==> src/rtl/ptp_fe_uart_pkg.sv <==
// Shared definitions for the paper-tape-punch front-end UART.
// PTP_FE_PARITY_EN selects 8E1 framing (11 bit times) instead of 8N1 (10 bit times).
package ptp_fe_uart_pkg;

  localparam int unsigned DATA_BITS = 8;

`ifdef PTP_FE_PARITY_EN
  localparam int unsigned FRAME_BITS = 11;
`else
  localparam int unsigned FRAME_BITS = 10;
`endif

  typedef enum logic [1:0] {
    IDLE,
    READ,
    HOLD
  } req_state_t;

  typedef enum logic [2:0] {
    T_IDLE,
    T_START,
    T_DATA,
    T_PAR,
    T_STOP
  } tx_state_t;

  function automatic logic even_parity(input logic [DATA_BITS-1:0] d);
    return ^d;
  endfunction

endpackage

==> src/rtl/ptp_fe_uart_fifo.sv <==
// Single-clock frame FIFO with wrap-bit pointers; contents are discarded on reset.
module ptp_fe_fifo #(
  parameter int unsigned DW = 8,
  parameter int unsigned AW = 4
) (
  input  logic          clk,
  input  logic          reset,
  input  logic          push,
  input  logic [DW-1:0] din,
  input  logic          pop,
  output logic [DW-1:0] dout,
  output logic          full,
  output logic          empty,
  output logic [AW:0]   level
);

  logic [DW-1:0] mem [2**AW];
  logic [AW:0]   wr_ptr;
  logic [AW:0]   rd_ptr;
  logic          do_push;
  logic          do_pop;

  always_comb begin
    level   = wr_ptr - rd_ptr;
    full    = (level == {1'b1, {AW{1'b0}}});
    empty   = (level == '0);
    do_pop  = pop && !empty;
    // a simultaneous pop frees the slot, so a push into a full FIFO is legal then
    do_push = push && (!full || do_pop);
    dout    = mem[rd_ptr[AW-1:0]];
  end

  always_ff @(posedge clk or posedge reset) begin
    if (reset) begin
      wr_ptr <= '0;
      rd_ptr <= '0;
    end else begin
      if (do_push) wr_ptr <= wr_ptr + (AW+1)'(1);
      if (do_pop)  rd_ptr <= rd_ptr + (AW+1)'(1);
    end
  end

  always_ff @(posedge clk) begin
    if (do_push) mem[wr_ptr[AW-1:0]] <= din;
  end

endmodule

==> src/rtl/ptp_fe_uart.sv <==
// Punch front-end: pulls one frame per fe_data_rq, buffers it and sends it as async serial.
// Define PTP_FE_PARITY_EN for an even-parity bit between data and stop.
module ptp_fe_uart
  import ptp_fe_uart_pkg::*;
#(
  parameter int unsigned CLKDIV  = 434,
  parameter int unsigned FIFO_AW = 4
) (
  input  logic             clk,
  input  logic             reset,
  input  logic             fe_data_rq,
  output logic             s_read,
  input  logic [31:0]      s_readdata,
  output logic             tx,
  output logic [FIFO_AW:0] fifo_level,
  output logic             tx_busy
);

  localparam int unsigned CW = (CLKDIV > 1) ? $clog2(CLKDIV) : 1;
  localparam int unsigned BW = $clog2(DATA_BITS);
  localparam logic [CW-1:0] CNT_MAX  = CW'(CLKDIV - 1);
  localparam logic [BW-1:0] LAST_BIT = BW'(DATA_BITS - 1);

  req_state_t rq_state, rq_state_n;
  tx_state_t  tx_state, tx_state_n;

  logic                 push, pop, full, empty;
  logic [DATA_BITS-1:0] dout;
  logic [CW-1:0]        cnt, cnt_n;
  logic [BW-1:0]        bit_idx, bit_n;
  logic [DATA_BITS-1:0] shreg, sh_n;
  logic                 tx_n, bit_end;
`ifdef PTP_FE_PARITY_EN
  logic                 par, par_n;
`endif

  logic unused_rd;
  assign unused_rd = ^s_readdata[31:DATA_BITS];

  ptp_fe_fifo #(
    .DW (DATA_BITS),
    .AW (FIFO_AW)
  ) u_fifo (
    .clk   (clk),
    .reset (reset),
    .push  (push),
    .din   (s_readdata[DATA_BITS-1:0]),
    .pop   (pop),
    .dout  (dout),
    .full  (full),
    .empty (empty),
    .level (fifo_level)
  );

  always_ff @(posedge clk or posedge reset) begin
    if (reset) rq_state <= IDLE;
    else       rq_state <= rq_state_n;
  end

  always_comb begin
    rq_state_n = rq_state;
    push       = 1'b0;
    case (rq_state)
      IDLE: if (fe_data_rq && !full) rq_state_n = READ;
      READ: begin
        push       = 1'b1;
        rq_state_n = HOLD;
      end
      HOLD: if (!fe_data_rq) rq_state_n = IDLE;
      default: rq_state_n = IDLE;
    endcase
    s_read = push;
  end

  always_ff @(posedge clk or posedge reset) begin
    if (reset) begin
      tx_state <= T_IDLE;
      cnt      <= '0;
      bit_idx  <= '0;
      shreg    <= '0;
      tx       <= 1'b1;
`ifdef PTP_FE_PARITY_EN
      par      <= 1'b0;
`endif
    end else begin
      tx_state <= tx_state_n;
      cnt      <= cnt_n;
      bit_idx  <= bit_n;
      shreg    <= sh_n;
      tx       <= tx_n;
`ifdef PTP_FE_PARITY_EN
      par      <= par_n;
`endif
    end
  end

  always_comb begin
    tx_state_n = tx_state;
    cnt_n      = cnt;
    bit_n      = bit_idx;
    sh_n       = shreg;
    pop        = 1'b0;
    tx_n       = 1'b1;
`ifdef PTP_FE_PARITY_EN
    par_n      = par;
`endif
    bit_end = (cnt == CNT_MAX);
    if (tx_state != T_IDLE) cnt_n = bit_end ? '0 : cnt + CW'(1);

    case (tx_state)
      T_IDLE: begin
        if (!empty) begin
          pop        = 1'b1;
          cnt_n      = '0;
          tx_state_n = T_START;
        end
      end
      T_START: begin
        if (bit_end) begin
          bit_n      = '0;
          tx_state_n = T_DATA;
        end
      end
      T_DATA: begin
        if (bit_end) begin
          sh_n = shreg >> 1;
          if (bit_idx == LAST_BIT) begin
`ifdef PTP_FE_PARITY_EN
            tx_state_n = T_PAR;
`else
            tx_state_n = T_STOP;
`endif
          end else begin
            bit_n = bit_idx + BW'(1);
          end
        end
      end
`ifdef PTP_FE_PARITY_EN
      T_PAR: if (bit_end) tx_state_n = T_STOP;
`endif
      T_STOP: begin
        // chain straight into the next start bit so queued frames leave with no idle gap
        if (bit_end) begin
          if (!empty) begin
            pop        = 1'b1;
            tx_state_n = T_START;
          end else begin
            tx_state_n = T_IDLE;
          end
        end
      end
      default: tx_state_n = T_IDLE;
    endcase

    if (pop) begin
      sh_n = dout;
`ifdef PTP_FE_PARITY_EN
      par_n = even_parity(dout);
`endif
    end

    case (tx_state_n)
      T_START: tx_n = 1'b0;
      T_DATA:  tx_n = sh_n[0];
`ifdef PTP_FE_PARITY_EN
      T_PAR:   tx_n = par_n;
`endif
      default: tx_n = 1'b1;
    endcase
  end

  assign tx_busy = (tx_state != T_IDLE);

endmodule

==> config.mk <==
export PLATFORM = ihp-sg13g2
export DESIGN_NAME = ptp_fe_uart
export DESIGN_NICKNAME = d
export VERILOG_FILES = /design/src/rtl/ptp_fe_uart_pkg.sv /design/src/rtl/ptp_fe_uart_fifo.sv /design/src/rtl/ptp_fe_uart.sv
export SDC_FILE = /design/constraint.sdc
export NUM_CORES = 1
export LEC_CHECK = 0
export BUFFER_PORTS_ARGS = -buffer_cell sg13g2_buf_2
export CAP_MARGIN = 20
export CORE_ASPECT_RATIO = 0.8
export CORE_MARGIN = 20
export CORE_UTILIZATION = 45
export CTS_CLUSTER_DIAMETER = 40
export DETAILED_ROUTE_END_ITERATION = 10
export MAX_ROUTING_LAYER = Metal4
export PLACE_DENSITY = 0.63
export SLEW_MARGIN = 20
export SYNTH_ARGS = -nofsm -noshare
export SYNTH_HDL_FRONTEND = slang
export SYNTH_HIERARCHICAL = 1
export SYNTH_SLANG_ARGS = --single-unit
==> constraint.sdc <==
create_clock -name clk -period 4.42 [get_ports clk]
set_clock_uncertainty 0.2 [all_clocks]
set_input_delay 0 -clock clk [delete_from_list [all_inputs] [get_ports clk]]
set_output_delay 0 -clock clk [all_outputs]
set_load 0.01 [all_outputs]
# Word level (Yosys, flattened, before mapping)
# Memories as Yosys holds them, arrays and structs flattened.
# Cells that the tools add are included.
# word_totals
elab_cells	74
ram_bits	128
in_bits	35
reg_bits	36
memories	1
# op_classes
n_mux	28
eq_ne	15
add_sub_neg	5
n_reduce_logical	16
# mem_list
name	depth	word_bits	read_ports	rd_ports_with_merged_regs	write_ports	line	rtl
u_fifo.mem	16	8	1	0	1	ptp_fe_uart_fifo.sv:17	logic [DW-1:0] mem [2**AW];
# op_table
cell	count
two-way mux 9 bit	4
two-way mux 3 bit	8
two-way mux 8 bit	3
case mux 3 bit (4 select lines)	1
adder 5 x 1 -> 5 bit (second input constant)	2
!= test 2 bit (second input constant)	5
adder 9 x 1 -> 9 bit (second input constant)	1
== test 9 bit (second input constant)	1
== test 3 x 1 -> 1 bit (second input constant)	2
== test 3 x 2 -> 1 bit (second input constant)	2
== test 3 bit (second input constant)	2
two-way mux 1 bit	6
case mux 2 bit (3 select lines)	1
case mux 3 bit (2 select lines)	1
nonzero test 2 bit	3
== test 5 bit (second input constant)	1
zero test 5 bit	1
subtractor 5 bit	1
two-way mux 2 bit	2
case mux 1 bit (2 select lines)	2
AND reduction 2 bit	2
AND reduction 4 bit	1
adder 3 x 1 -> 3 bit (second input constant)	1
logical AND 1 bit	3
7 further kinds	8

# Depth between registers and ports, before layout
# Gate-level depths: netlist of run 1.
# logic_depth
depth_word	10
mapped_depth	20
depth_no_buf	14

# Cells and area by module
# Netlist of run 1, hierarchy kept.
# modules_own_cells
mod	seq_area_each_um2	instances	cells_per_inst	area_each_um2
ptp_fe_fifo	6760.5	1	507	12622.8
ptp_fe_uart	1273.7	1	156	2521.9

# Worst setup path after synthesis of run 1
# OpenSTA, ideal clock, no wires.
# synth_timing
path_type	register -> register
start	register u_fifo.rd_ptr[0]
end	memory u_fifo.mem[8][0]
path_slack_ps	1760
t_required_ps	4098
setup_ps	122
synth_period_minus_slack_ps	2660
t_arrival_ps	2338
stages_incl_launch_ff	20
path_buffers	6
cell_sequence	dfrbpq_1 buf_8 nor2b_2 a221oi_1 or2_1 buf_1 and4_1 buf_1 nor2_1 nor2_1 nor3_2 nand2_2 inv_1 buf_1 or4_1 o21ai_1 buf_4 nand3b_1 buf_8 mux2_1
# synth_between
elab_chain_cells	10
# synth_lines
element	line	rtl
from (decl)	ptp_fe_uart_fifo.sv:19	logic [AW:0] rd_ptr;
from (signal assigned)	ptp_fe_uart_fifo.sv:39	if (do_pop) rd_ptr <= rd_ptr + (AW+1)'(1);
subtractor 5 bit (*)	ptp_fe_uart_fifo.sv:24	level = wr_ptr - rd_ptr;
zero test 5 bit (*)	ptp_fe_uart_fifo.sv:26	empty = (level == '0);
via empty	ptp_fe_uart.sv:27	logic push, pop, full, empty;
two-way mux 1 bit (*)	ptp_fe_uart.sv:112, ptp_fe_uart.sv:144	
two-way mux 1 bit	ptp_fe_uart.sv:143	if (bit_end) begin
case mux 1 bit (2 select lines) (*)	ptp_fe_uart.sv:110	case (tx_state)
via pop	ptp_fe_uart.sv:27	
logical AND 1 bit (*)	ptp_fe_uart_fifo.sv:27	do_pop = pop && !empty;
logical OR 1 bit (*)	ptp_fe_uart_fifo.sv:29	do_push = push && (!full || do_pop);
logical AND 1 bit (*)	ptp_fe_uart_fifo.sv:29	
two-way mux 1 bit (*)	ptp_fe_uart_fifo.sv:44	if (do_push) mem[wr_ptr[AW-1:0]] <= din;
two-way mux 1 bit (implied by the code) (*)	ptp_fe_uart_fifo.sv:44	
to (decl)	ptp_fe_uart_fifo.sv:17	
# The timed path passes the listed nets; every way through them passes the cells marked *.

# Final worst setup path of run 1
# layout_timing
start	register u_fifo.wr_ptr[2]
end	memory u_fifo.mem[13][3]
# layout_between
elab_chain_cells	10
# layout_lines
element	line	rtl
from (decl)	ptp_fe_uart_fifo.sv:18	logic [AW:0] wr_ptr;
from (signal assigned)	ptp_fe_uart_fifo.sv:38	if (do_push) wr_ptr <= wr_ptr + (AW+1)'(1);
subtractor 5 bit (*)	ptp_fe_uart_fifo.sv:24	
zero test 5 bit (*)	ptp_fe_uart_fifo.sv:26	
via empty	ptp_fe_uart.sv:27	
two-way mux 1 bit (*)	ptp_fe_uart.sv:112, ptp_fe_uart.sv:144	
two-way mux 1 bit	ptp_fe_uart.sv:143	
case mux 1 bit (2 select lines) (*)	ptp_fe_uart.sv:110	
via pop	ptp_fe_uart.sv:27	
logical AND 1 bit (*)	ptp_fe_uart_fifo.sv:27	
logical OR 1 bit (*)	ptp_fe_uart_fifo.sv:29	
logical AND 1 bit (*)	ptp_fe_uart_fifo.sv:29	
two-way mux 1 bit (*)	ptp_fe_uart_fifo.sv:44	
two-way mux 1 bit (implied by the code) (*)	ptp_fe_uart_fifo.sv:44	
# Marks and branches as above.

==> metrics.yaml, run 1 <==
drive_above_1_share: 0.0984
clk_pin_slew_ps: 30
htreeDepth: 5
hpwl_mm: 19.2
ys_warn_count: 4
rsz0062_at_grt: "no"
outcome: "finished, violations left"
route.detailed.drc: 0
io_pins: 43
arrival_ps: 4010
fmax_ghz: 0.252
grt_max_degree: 17
finalPower_mw: 6.28
yosysTopAreaCellShare: 0.530
via_per_inst: 6.29
peakVddDrop_uv: 6260
grt_usage: 0.0998
hold_path_class: "input port to register"
die_h_um: 204
cts_buffers: 49
first_pass_iters: 4
insertion_delay_ps: 370
cp-start-kind: "register"
gp_congestion: 0.607
cts_repair_resize_count: 0
hold_slack_ps: 21.7
drv_fanout: 1
seq_area_frac_synth: 0.530
die_area_um2: 50000
syn_inst: 663
metal3_length_mm: 13.1
ant_nets: 0
endpoint_kind: "register"
worst_pin_slew_ps: 777
start_util: 0.467
required_ps: 4470
synth_cell_types: 38
final_max_slew_viol_count: 0
final_nets: 907
finalCritPeriodShare: 0.897
first_iter_violations: 223
routedLengthmetal2_mm: 13.0
ys_ff_latch: 164
grt_pass1_wl_mm: 41.4
avgRoutedWirePerCell_um: 30.6
tns_ps: 0
synthTopCellsByArea: "dfrbpq_1, mux2_1, mux4_1"
nWellTaps: 0
die_w_um: 245
cts_max_path_buffers: 3
vias: 5497
finalCriticalPeriod_ps: 3960
cts_sinks: 164
cts_hold_buffers: 15
core_area_um2: 32500
drv_cap: 0
row_count: 42
cts_tree: "done"
grt_pass1_vias: 5953
worst-path-max-fanout: 8
avgSynthCellArea_um2: 22.8
crit_type: "register to register"
r2r_setup_slack_ps: 460
cts-root-buf: "buf_8"
syn2layout_area_growth_pct: 17.4
p_per_area_nw_per_um2: 353
yosys.area.top_type: "dfrbpq_1"
syn-cell-area_um2: 15100
n_antenna_cell: 0
grt.overflow.total: 0
hold_violations: 0
wirelength_mm: 26.8
antenna_found_initial: 0
relSlewSlack: 0.690
p_leak_nw: 1040
post-cts-setup-buffers: 0
io_buffers: 18
wl_metal4_um: 708
setup_viol: 0
violations: "max-fanout violations"
cells by family after synthesis:
kind of cell,share of synthesized area
muxes,0.252
DFF,0.530
and+or+nand+nor,0.103
buffers and inverters,0.0528
AOI/OAI and AO/OA,0.0472
xor gates and xnor gates,0.0134
other,0.000479
metal layers:
metal   GRT usage  up-vias  part of all wire
Metal5          -        -                 0
Metal4    0.00211        0             0.026
Metal3      0.128      106              0.49
Metal2      0.161     2537              0.49
Metal1          -     2854                 -
where the power goes:
group / switching [mW] / internal, mW
logic: 0.693 / 0.921
registers: 0.246 / 2.85
clock network: 0.494 / 1.08
total: 1.43 / 4.85
path summary, 6_finish.rpt:
kind / startpoint / endpoint / cells after the start
min: s_readdata[2] / u_fifo/mem[13][2]$_DFFE_PP_ / 3
min in group asynchronous: reset / shreg[2]$_DFFE_PP0P_ / 3
max reg2reg: u_fifo/wr_ptr[2]$_DFFE_PP0P_ / u_fifo/mem[13][3]$_DFFE_PP_ / 16
max in group asynchronous: reset / cnt[6]$_DFF_PP0_ / 5
max: u_fifo/wr_ptr[2]$_DFFE_PP0P_ / u_fifo/mem[13][3]$_DFFE_PP_ / 16
min reg2reg: bit_idx[2]$_DFFE_PP0P_ / bit_idx[2]$_DFFE_PP0P_ / 2
stage by stage:
step | instances | util | setup slack (ps) | instance area (um2)
3_3_place_gp | 806 | 0.493 | 607 | 16000
5_1_grt | 874 | 0.548 | 143 | 17800
3_5_place_dp | 806 | 0.493 | 498 | 16000
6_report | 874 | 0.548 | 455 | 17800
4_1_cts | 874 | 0.548 | 480 | 17800
2_1_floorplan | 790 | - | 1760 | 16100
layout make-up:
| cell class | count | area, um2 |
|---|---|---|
| timing repair buffer | 96 | 885 |
| fill | 1655 | 14700 |
| clock buffer | 49 | 1500 |
| sequential | 164 | 8030 |
| multi-input combinational | 414 | 6300 |
| tie | 128 | 929 |
| inverter | 19 | 107 |
| clock inverter | 4 | 21.8 |
layout by cell type, fill, tap and decap left out, types with 7 or more instances in the layout:
cell type        n
dfrbpq_1       164
mux2_1         135
tiehi          128
buf_1           60
mux4_1          36
buf_8           34
o21ai_1         33
nand2_1         29
nor2_1          22
inv_1           21
buf_2           20
a21oi_1         18
nand3_1         17
buf_16          16
nand4_1         15
dlygate4sd3_1   15
a21o_1          13
nor3_1          11
nor2b_1         10
and2_1           9
nand3b_1         8
nand2b_1         7
xor2_1           7
xnor2_1          7
synth_stat cells, drive strengths merged:
library cell and n:
a22oi 4, nand2b 7, or4 6, dfrbpq 164
nor2 24, tiehi 1, or3 1, a221oi 2
nand3b 8, a21o 13, o21ai 33, buf 65
inv 19, xor2 7, mux2 135, xnor2 7
and3 3, nand4 15, nand2 30, or2 2
nand3 17, a21oi 19, nor2b 12, and2 9
nor4 9, nor3 13, mux4 36, and4 2
state kept, by name, indices dropped and copies added, names as in the netlist:
register	cells
tx	1
u_fifo/rd_ptr	5
rq_state	2
tx_state	3
shreg	8
cnt	9
u_fifo/mem	128
u_fifo/wr_ptr	5
bit_idx	3
worst max-delay path, cell delays in order (launching register included):
cell      delay [ps]
dfrbpq_1         200
buf_1            160
inv_2             80
a221oi_1         120
o21ai_1          360
and4_1           350
nor2_1            70
nor2_1           230
nor3_2           160
nand2_2          120
inv_1            150
or4_1            230
o21ai_1          360
buf_1            240
buf_1            150
or4_1            410
mux2_1           250
Power figures use the tool's default switching activity.
==> run 2: changes to the inputs <==
GPL_TIMING_DRIVEN = 0   (was default)
==> run 2 against run 1 <==
The run still ends with max-fanout violations unresolved. Worst setup slack better by 46 ps. Via count increased by 1.1%. Largest power group unchanged. Total power grew 1.6%. Largest cell class unchanged. Critical endpoint is now u_fifo/mem[15][1]$_DFFE_PP_.
==> metrics.yaml, run 2 (synthesis gave the netlist of run 1 again) <==
outcome: "finished, violations left"
violations: "max-fanout violations"
first_pass_iters: 6  # +2
insertion_delay_ps: 370  # about the same
clk_pin_slew_ps: 30  # about the same
stdcell_count: 899  # +2.9%
arrival_ps: 3970  # -40 ps
fmax_ghz: 0.255  # +1.2%
pre_cts_ws_ps: 514  # +15.9 ps
htreeDepth: 5  # unchanged
final_nets: 932  # +2.8%
route.detailed.drc: 0  # unchanged
io_pins: 43  # unchanged
first_iter_violations: 270  # +21%
cpPeakStageDelay_ps: 330  # -80 ps
vias: 5557  # +1.1%
setup_viol: 0  # unchanged
rr_worst_depth: 22  # +6
worst_r2r_endpoint: "u_fifo/mem[15][1]$_DFFE_PP_"
worstPathCellList: "buf_2 > buf_1 > a221oi_1 > o21ai_1 > buf_4 > o21ai_1 > buf_1 > buf_1 > nor2_1 > nor2_1 > nor3_2 > nand2_2 > inv_1 > buf_1 > or4_1 > o21ai_1 > buf_8 > buf_1 > nor3_1 > buf_4 > buf_1 > mux2_1"
hold_path_class: "input port to register"
finalPower_mw: 6.38  # +1.6%
drv_fanout: 1  # unchanged
critPathBufInv: 11  # +6
cts_buffers: 49  # unchanged
tns_ps: 0  # unchanged
grt_usage: 0.106  # +0.00638
crit_slowest_cell: "buf_1"
finalCritPeriodShare: 0.887  # -0.0104
multiInputGateArea_um2: 6300  # unchanged
ant_nets: 0  # unchanged
hp-start: "fe_data_rq"
layout_commonest_cell: "dfrbpq_1"
largest_register_ffs: 128  # unchanged
grt_pass1_wl_mm: 43.6  # +5.3%
crit_type: "register to register"
avgRoutedWirePerCell_um: 31.4  # +2.5%
relSlewSlack: 0.819  # +0.129
holdPathStages: 4  # +1
gp_congestion: 0.596  # -1.7%
start_util: 0.467  # unchanged
num-fill-cells: 1673  # +1.1%
worst_pin_slew_ps: 453  # -324 ps
endpoint_kind: "register"
cts-root-buf: "buf_8"
die_area_um2: 50000  # unchanged
cp-start-kind: "register"
reg2reg_from: "u_fifo/rd_ptr[2]$_DFFE_PP0P_"
cp_top_family: "buffers and inverters"
drive_above_1_share: 0.117  # +0.0184
required_ps: 4470  # about the same
peakVddDrop_uv: 5200  # -17%
nWellTaps: 0  # unchanged
drv_cap: 0  # unchanged
dp_cells: 836  # +3.7%
cp_common_cell: "buf_1"
hpwl_mm: 20.4  # +6.3%
rsz0062_at_grt: "no"
core_area_um2: 32500  # unchanged
cts_repair_resize_count: 0  # unchanged
cts_tree: "done"
cts_sinks: 164  # unchanged
antenna_found_initial: 0  # unchanged
hold_violations: 0  # unchanged
min_to: "rq_state[0]$_DFFE_PP0P_"
die_w_um: 245  # unchanged
wirelength_mm: 28.2  # +5.5%
p_leak_nw: 1020  # -2.0%
io_buffers: 10  # -8
syn2layout_area_growth_pct: 19.6
seqCellArea_um2: 8030  # unchanged
n_antenna_cell: 0  # unchanged
die_h_um: 204  # unchanged
p_per_area_nw_per_um2: 352  # -0.26%
fin_ws_ps: 501  # +46.1 ps
final_max_slew_viol_count: 0  # unchanged
grt_pass1_vias: 6102  # +2.5%
via_per_inst: 6.18  # -1.7%
r2r_setup_slack_ps: 500  # +50 ps
grt.overflow.total: 0  # unchanged
cts_max_path_buffers: 3  # unchanged
grt_max_degree: 17  # unchanged
row_count: 42  # unchanged
worst-path-max-fanout: 8  # unchanged
final_cell_mix: "dfrbpq_1, mux2_1, tiehi"
finalCriticalPeriod_ps: 3920  # -46.1 ps
run 2: cell types whose count changed in the layout (fill, tap and decap cells not counted), sizes merged:
cell / previous run / this run
buf: 130 / 160
dlygate4sd3: 15 / 10
run 2: where the power goes:
part	switching, mW	internal (mW)
Sequential	0.215	2.85
Clock	0.497	1.08
Combinational	0.757	0.981
Total	1.47	4.91
run 2: final cells by class:
cell class,count,share of cell area
clock buffer,49,0.0831
inverter,19,0.00591
timing repair buffer,56,0.0285
tie,128,0.0513
sequential,164,0.444
clock inverter,4,0.00120
multi-input combinational,414,0.348
buffer,65,0.0383
run 2: worst min-delay path, stage by stage:
cell and delay [ps]:
dlygate4sd3_1 360, buf_2 80, nor2b_1 80, and2_1 70
run 2: per-stage QoR:
step | util | area [um2] | hold slack [ps]
after floorplan | - | 16100 | -40.4
after global placement | 0.498 | 16200 | 29.5
after detailed placement | 0.506 | 16400 | 42.0
after CTS | 0.558 | 18100 | 24.2
after global routing | 0.558 | 18100 | 40.3
final | 0.558 | 18100 | 47.6
run 2: repair_timing:
item | CTS | global route
hold buffers | 10 | 0
hold endpoints to repair | 127 | 0
setup buffers | 0 | 0
run 2: worst max-delay path by stage:
stage / start / end / depth (start not counted)
after global placement: u_fifo/rd_ptr[2]$_DFFE_PP0P_ / u_fifo/mem[13][3]$_DFFE_PP_ / 18
final: u_fifo/rd_ptr[2]$_DFFE_PP0P_ / u_fifo/mem[15][1]$_DFFE_PP_ / 22
after detailed placement: u_fifo/rd_ptr[2]$_DFFE_PP0P_ / u_fifo/mem[15][0]$_DFFE_PP_ / 22
after CTS: u_fifo/rd_ptr[2]$_DFFE_PP0P_ / u_fifo/mem[15][0]$_DFFE_PP_ / 22
after global routing: u_fifo/rd_ptr[2]$_DFFE_PP0P_ / u_fifo/mem[15][2]$_DFFE_PP_ / 22
after floorplan: u_fifo/rd_ptr[0]$_DFFE_PP0P_ / u_fifo/mem[8][0]$_DFFE_PP_ / 19
run 2: routing by layer:
layer / vias up / GRT usage / wire (um)
Metal5: - / - / 0
Metal4: 0 / 0.000176 / 263
Metal3: 68 / 0.130 / 13400
Metal2: 2582 / 0.180 / 14600
Metal1: 2907 / - / -
==> run 3: changes to the inputs <==
PLACE_DENSITY = default   (was 0.63)
==> run 3 against run 2 <==
The run still ends with max-fanout violations unresolved. Die area unchanged. Critical path depth unchanged. Final cell count unchanged. Clock power about the same. Sequential power about the same. Final area unchanged. Fmax increased by 0.85%. Non-clock buffer count unchanged. Flip-flop and latch count unchanged. First-iteration DRC count decreased by 9.3%. Worst hold slack got worse by 2.9 ps. Total power about the same.
==> metrics.yaml, run 3 (synthesis gave the netlist of run 1 again) <==
r2r_setup_slack_ps: 530  # +30 ps
p_leak_nw: 1030  # +0.62%
seqPwrFrac: 0.482  # about the same
die_area_um2: 50000  # unchanged
holdPathStages: 4  # unchanged
fmax_ghz: 0.257  # +0.85%
grt_pass1_vias: 6128  # +0.43%
vias: 5611  # +0.97%
row_count: 42  # unchanged
insertion_delay_ps: 370  # about the same
cts_repair_resize_count: 0  # unchanged
io_pins: 43  # unchanged
worst-path-max-fanout: 8  # unchanged
cts_buffers: 49  # unchanged
avgRoutedWirePerCell_um: 31.4  # about the same
p_per_area_nw_per_um2: 352  # about the same
routedLengthmetal2_mm: 14.2  # -2.6%
hpwl_mm: 20.3  # -0.60%
hold_path_class: "input port to register"
metal3_length_mm: 13.6  # +1.5%
p_switching_mw: 1.47  # -0.29%
start_util: 0.467  # unchanged
cts_hold_buffers: 10  # unchanged
wl_metal4_um: 464  # +76%
cts_tree: "done"
grt.overflow.total: 0  # unchanged
cts-root-buf: "buf_8"
outcome: "finished, violations left"
p_int_mw: 4.91  # about the same
first_pass_iters: 4  # -2
via_per_inst: 6.24  # +0.97%
hold_violations: 0  # unchanged
grt_pass1_wl_mm: 43.7  # +0.12%
io_buffers: 10  # unchanged
final_nets: 932  # unchanged
htreeDepth: 5  # unchanged
endpoint_kind: "register"
grt_usage: 0.105  # -0.000691
dp_cells: 836  # unchanged
antenna_found_initial: 0  # unchanged
rsz0062_at_grt: "no"
syn2layout_area_growth_pct: 19.6  # unchanged
clock_power_share: 0.245  # -0.002
drv_fanout: 1  # unchanged
largest_register_ffs: 128  # unchanged
relSlewSlack: 0.814  # -0.00560
die_h_um: 204  # unchanged
clk_pin_slew_ps: 30  # about the same
power_frac_comb: 0.274  # about the same
finalCriticalPeriod_ps: 3890  # -33.0 ps
post-cts-setup-buffers: 0  # unchanged
required_ps: 4470  # about the same
layout_commonest_cell: "dfrbpq_1"
cts_max_path_buffers: 3  # unchanged
n_antenna_cell: 0  # unchanged
first_iter_violations: 245  # -9.3%
arrival_ps: 3930  # -40 ps
core_area_um2: 32500  # unchanged
wirelength_mm: 28.3  # about the same
pre_cts_ws_ps: 541  # +27.0 ps
drive_above_1_share: 0.117  # unchanged
grt_max_degree: 17  # unchanged
num-fill-cells: 1642  # -1.9%
drv_cap: 0  # unchanged
cp-start-kind: "register"
violations: "max-fanout violations"
die_w_um: 245  # unchanged
crit_type: "register to register"
setup_viol: 0  # unchanged
ant_nets: 0  # unchanged
gp_congestion: 0.599  # +0.50%
route.detailed.drc: 0  # unchanged
finalCritPeriodShare: 0.879  # -0.00747
worst_pin_slew_ps: 467  # +14.0 ps
rr_worst_depth: 22  # unchanged
stdcell_count: 899  # unchanged
final_cell_mix: "dfrbpq_1, mux2_1, tiehi"
peakVddDrop_uv: 6140  # +18%
fin_ws_ps: 534  # +33.0 ps
nWellTaps: 0  # unchanged
cts_sinks: 164  # unchanged
swShare: 0.230  # -0.000503
final_max_slew_viol_count: 0  # unchanged
tns_ps: 0  # unchanged
==> run 3: cell counts in the layout (fill, tap and decap cells not counted) <==
No cell type changed its count.
==> run 3: area by class of cell <==
class	count	area [um2]	share of cell area
Sequential cell	164	8030	0.444
Multi-Input combinational cell	414	6300	0.348
Clock buffer	49	1500	0.0831
Tie cell	128	929	0.0513
Buffer	65	693	0.0383
Timing Repair Buffer	56	515	0.0285
Inverter	19	107	0.00591
Clock inverter	4	21.8	0.00120
==> run 3: layer usage <==
layer,vias to the layer above,global-route usage,part of all wire
Metal4,0,0,0.016
Metal1,2904,-,-
Metal2,2627,0.175,0.50
Metal3,80,0.133,0.48
Metal5,-,-,0
==> run 3: worst paths after layout <==
kind                                              start                      endpoint
max in group asynchronous                         reset          shreg[5]$_DFFE_PP0P_
setup reg to reg           u_fifo/rd_ptr[2]$_DFFE_PP0P_   u_fifo/mem[15][3]$_DFFE_PP_
hold / removal                               fe_data_rq       rq_state[0]$_DFFE_PP0P_
min in group asynchronous                         reset  u_fifo/wr_ptr[4]$_DFFE_PP0P_
setup / recovery           u_fifo/rd_ptr[2]$_DFFE_PP0P_   u_fifo/mem[15][3]$_DFFE_PP_
hold reg to reg                    shreg[3]$_DFFE_PP0P_          shreg[3]$_DFFE_PP0P_
==> run 3: worst max-delay path: stages, from the launching register on <==
cell      delay [ps]
dfrbpq_1         180
buf_2            110
buf_1            240
a221oi_1         190
o21ai_1          130
buf_4            140
o21ai_1          100
buf_1            110
buf_1            150
nor2_1            90
nor2_1           110
nor3_2           260
nand2_2          160
inv_1             50
buf_1            180
or4_1            150
o21ai_1          110
buf_8            110
buf_1            150
nor3_1           140
buf_4            140
buf_1            310
mux2_1           240
==> run 3: power by group through the flow <==
stage	registers, mW	logic [mW]	clock network (mW)
5_1_grt	3.11	1.88	1.64
6_report	3.07	1.74	1.56
4_1_cts	3.07	1.75	1.58
3_5_place_dp	3.09	1.72	0
2_1_floorplan	3.00	1.34	0
3_3_place_gp	3.06	1.65	0
==> run 3: stage by stage <==
step | hold slack (ps) | instance area, um2 | utilization | power (mW)
CTS | 9.82 | 18100 | 0.558 | 6.39
global placement | 29.5 | 16200 | 0.498 | 4.71
detailed placement | 32.5 | 16400 | 0.506 | 4.81
global route | 36.7 | 18100 | 0.558 | 6.64
floorplan | -40.4 | 16100 | - | 4.34
finish | 44.7 | 18100 | 0.558 | 6.37
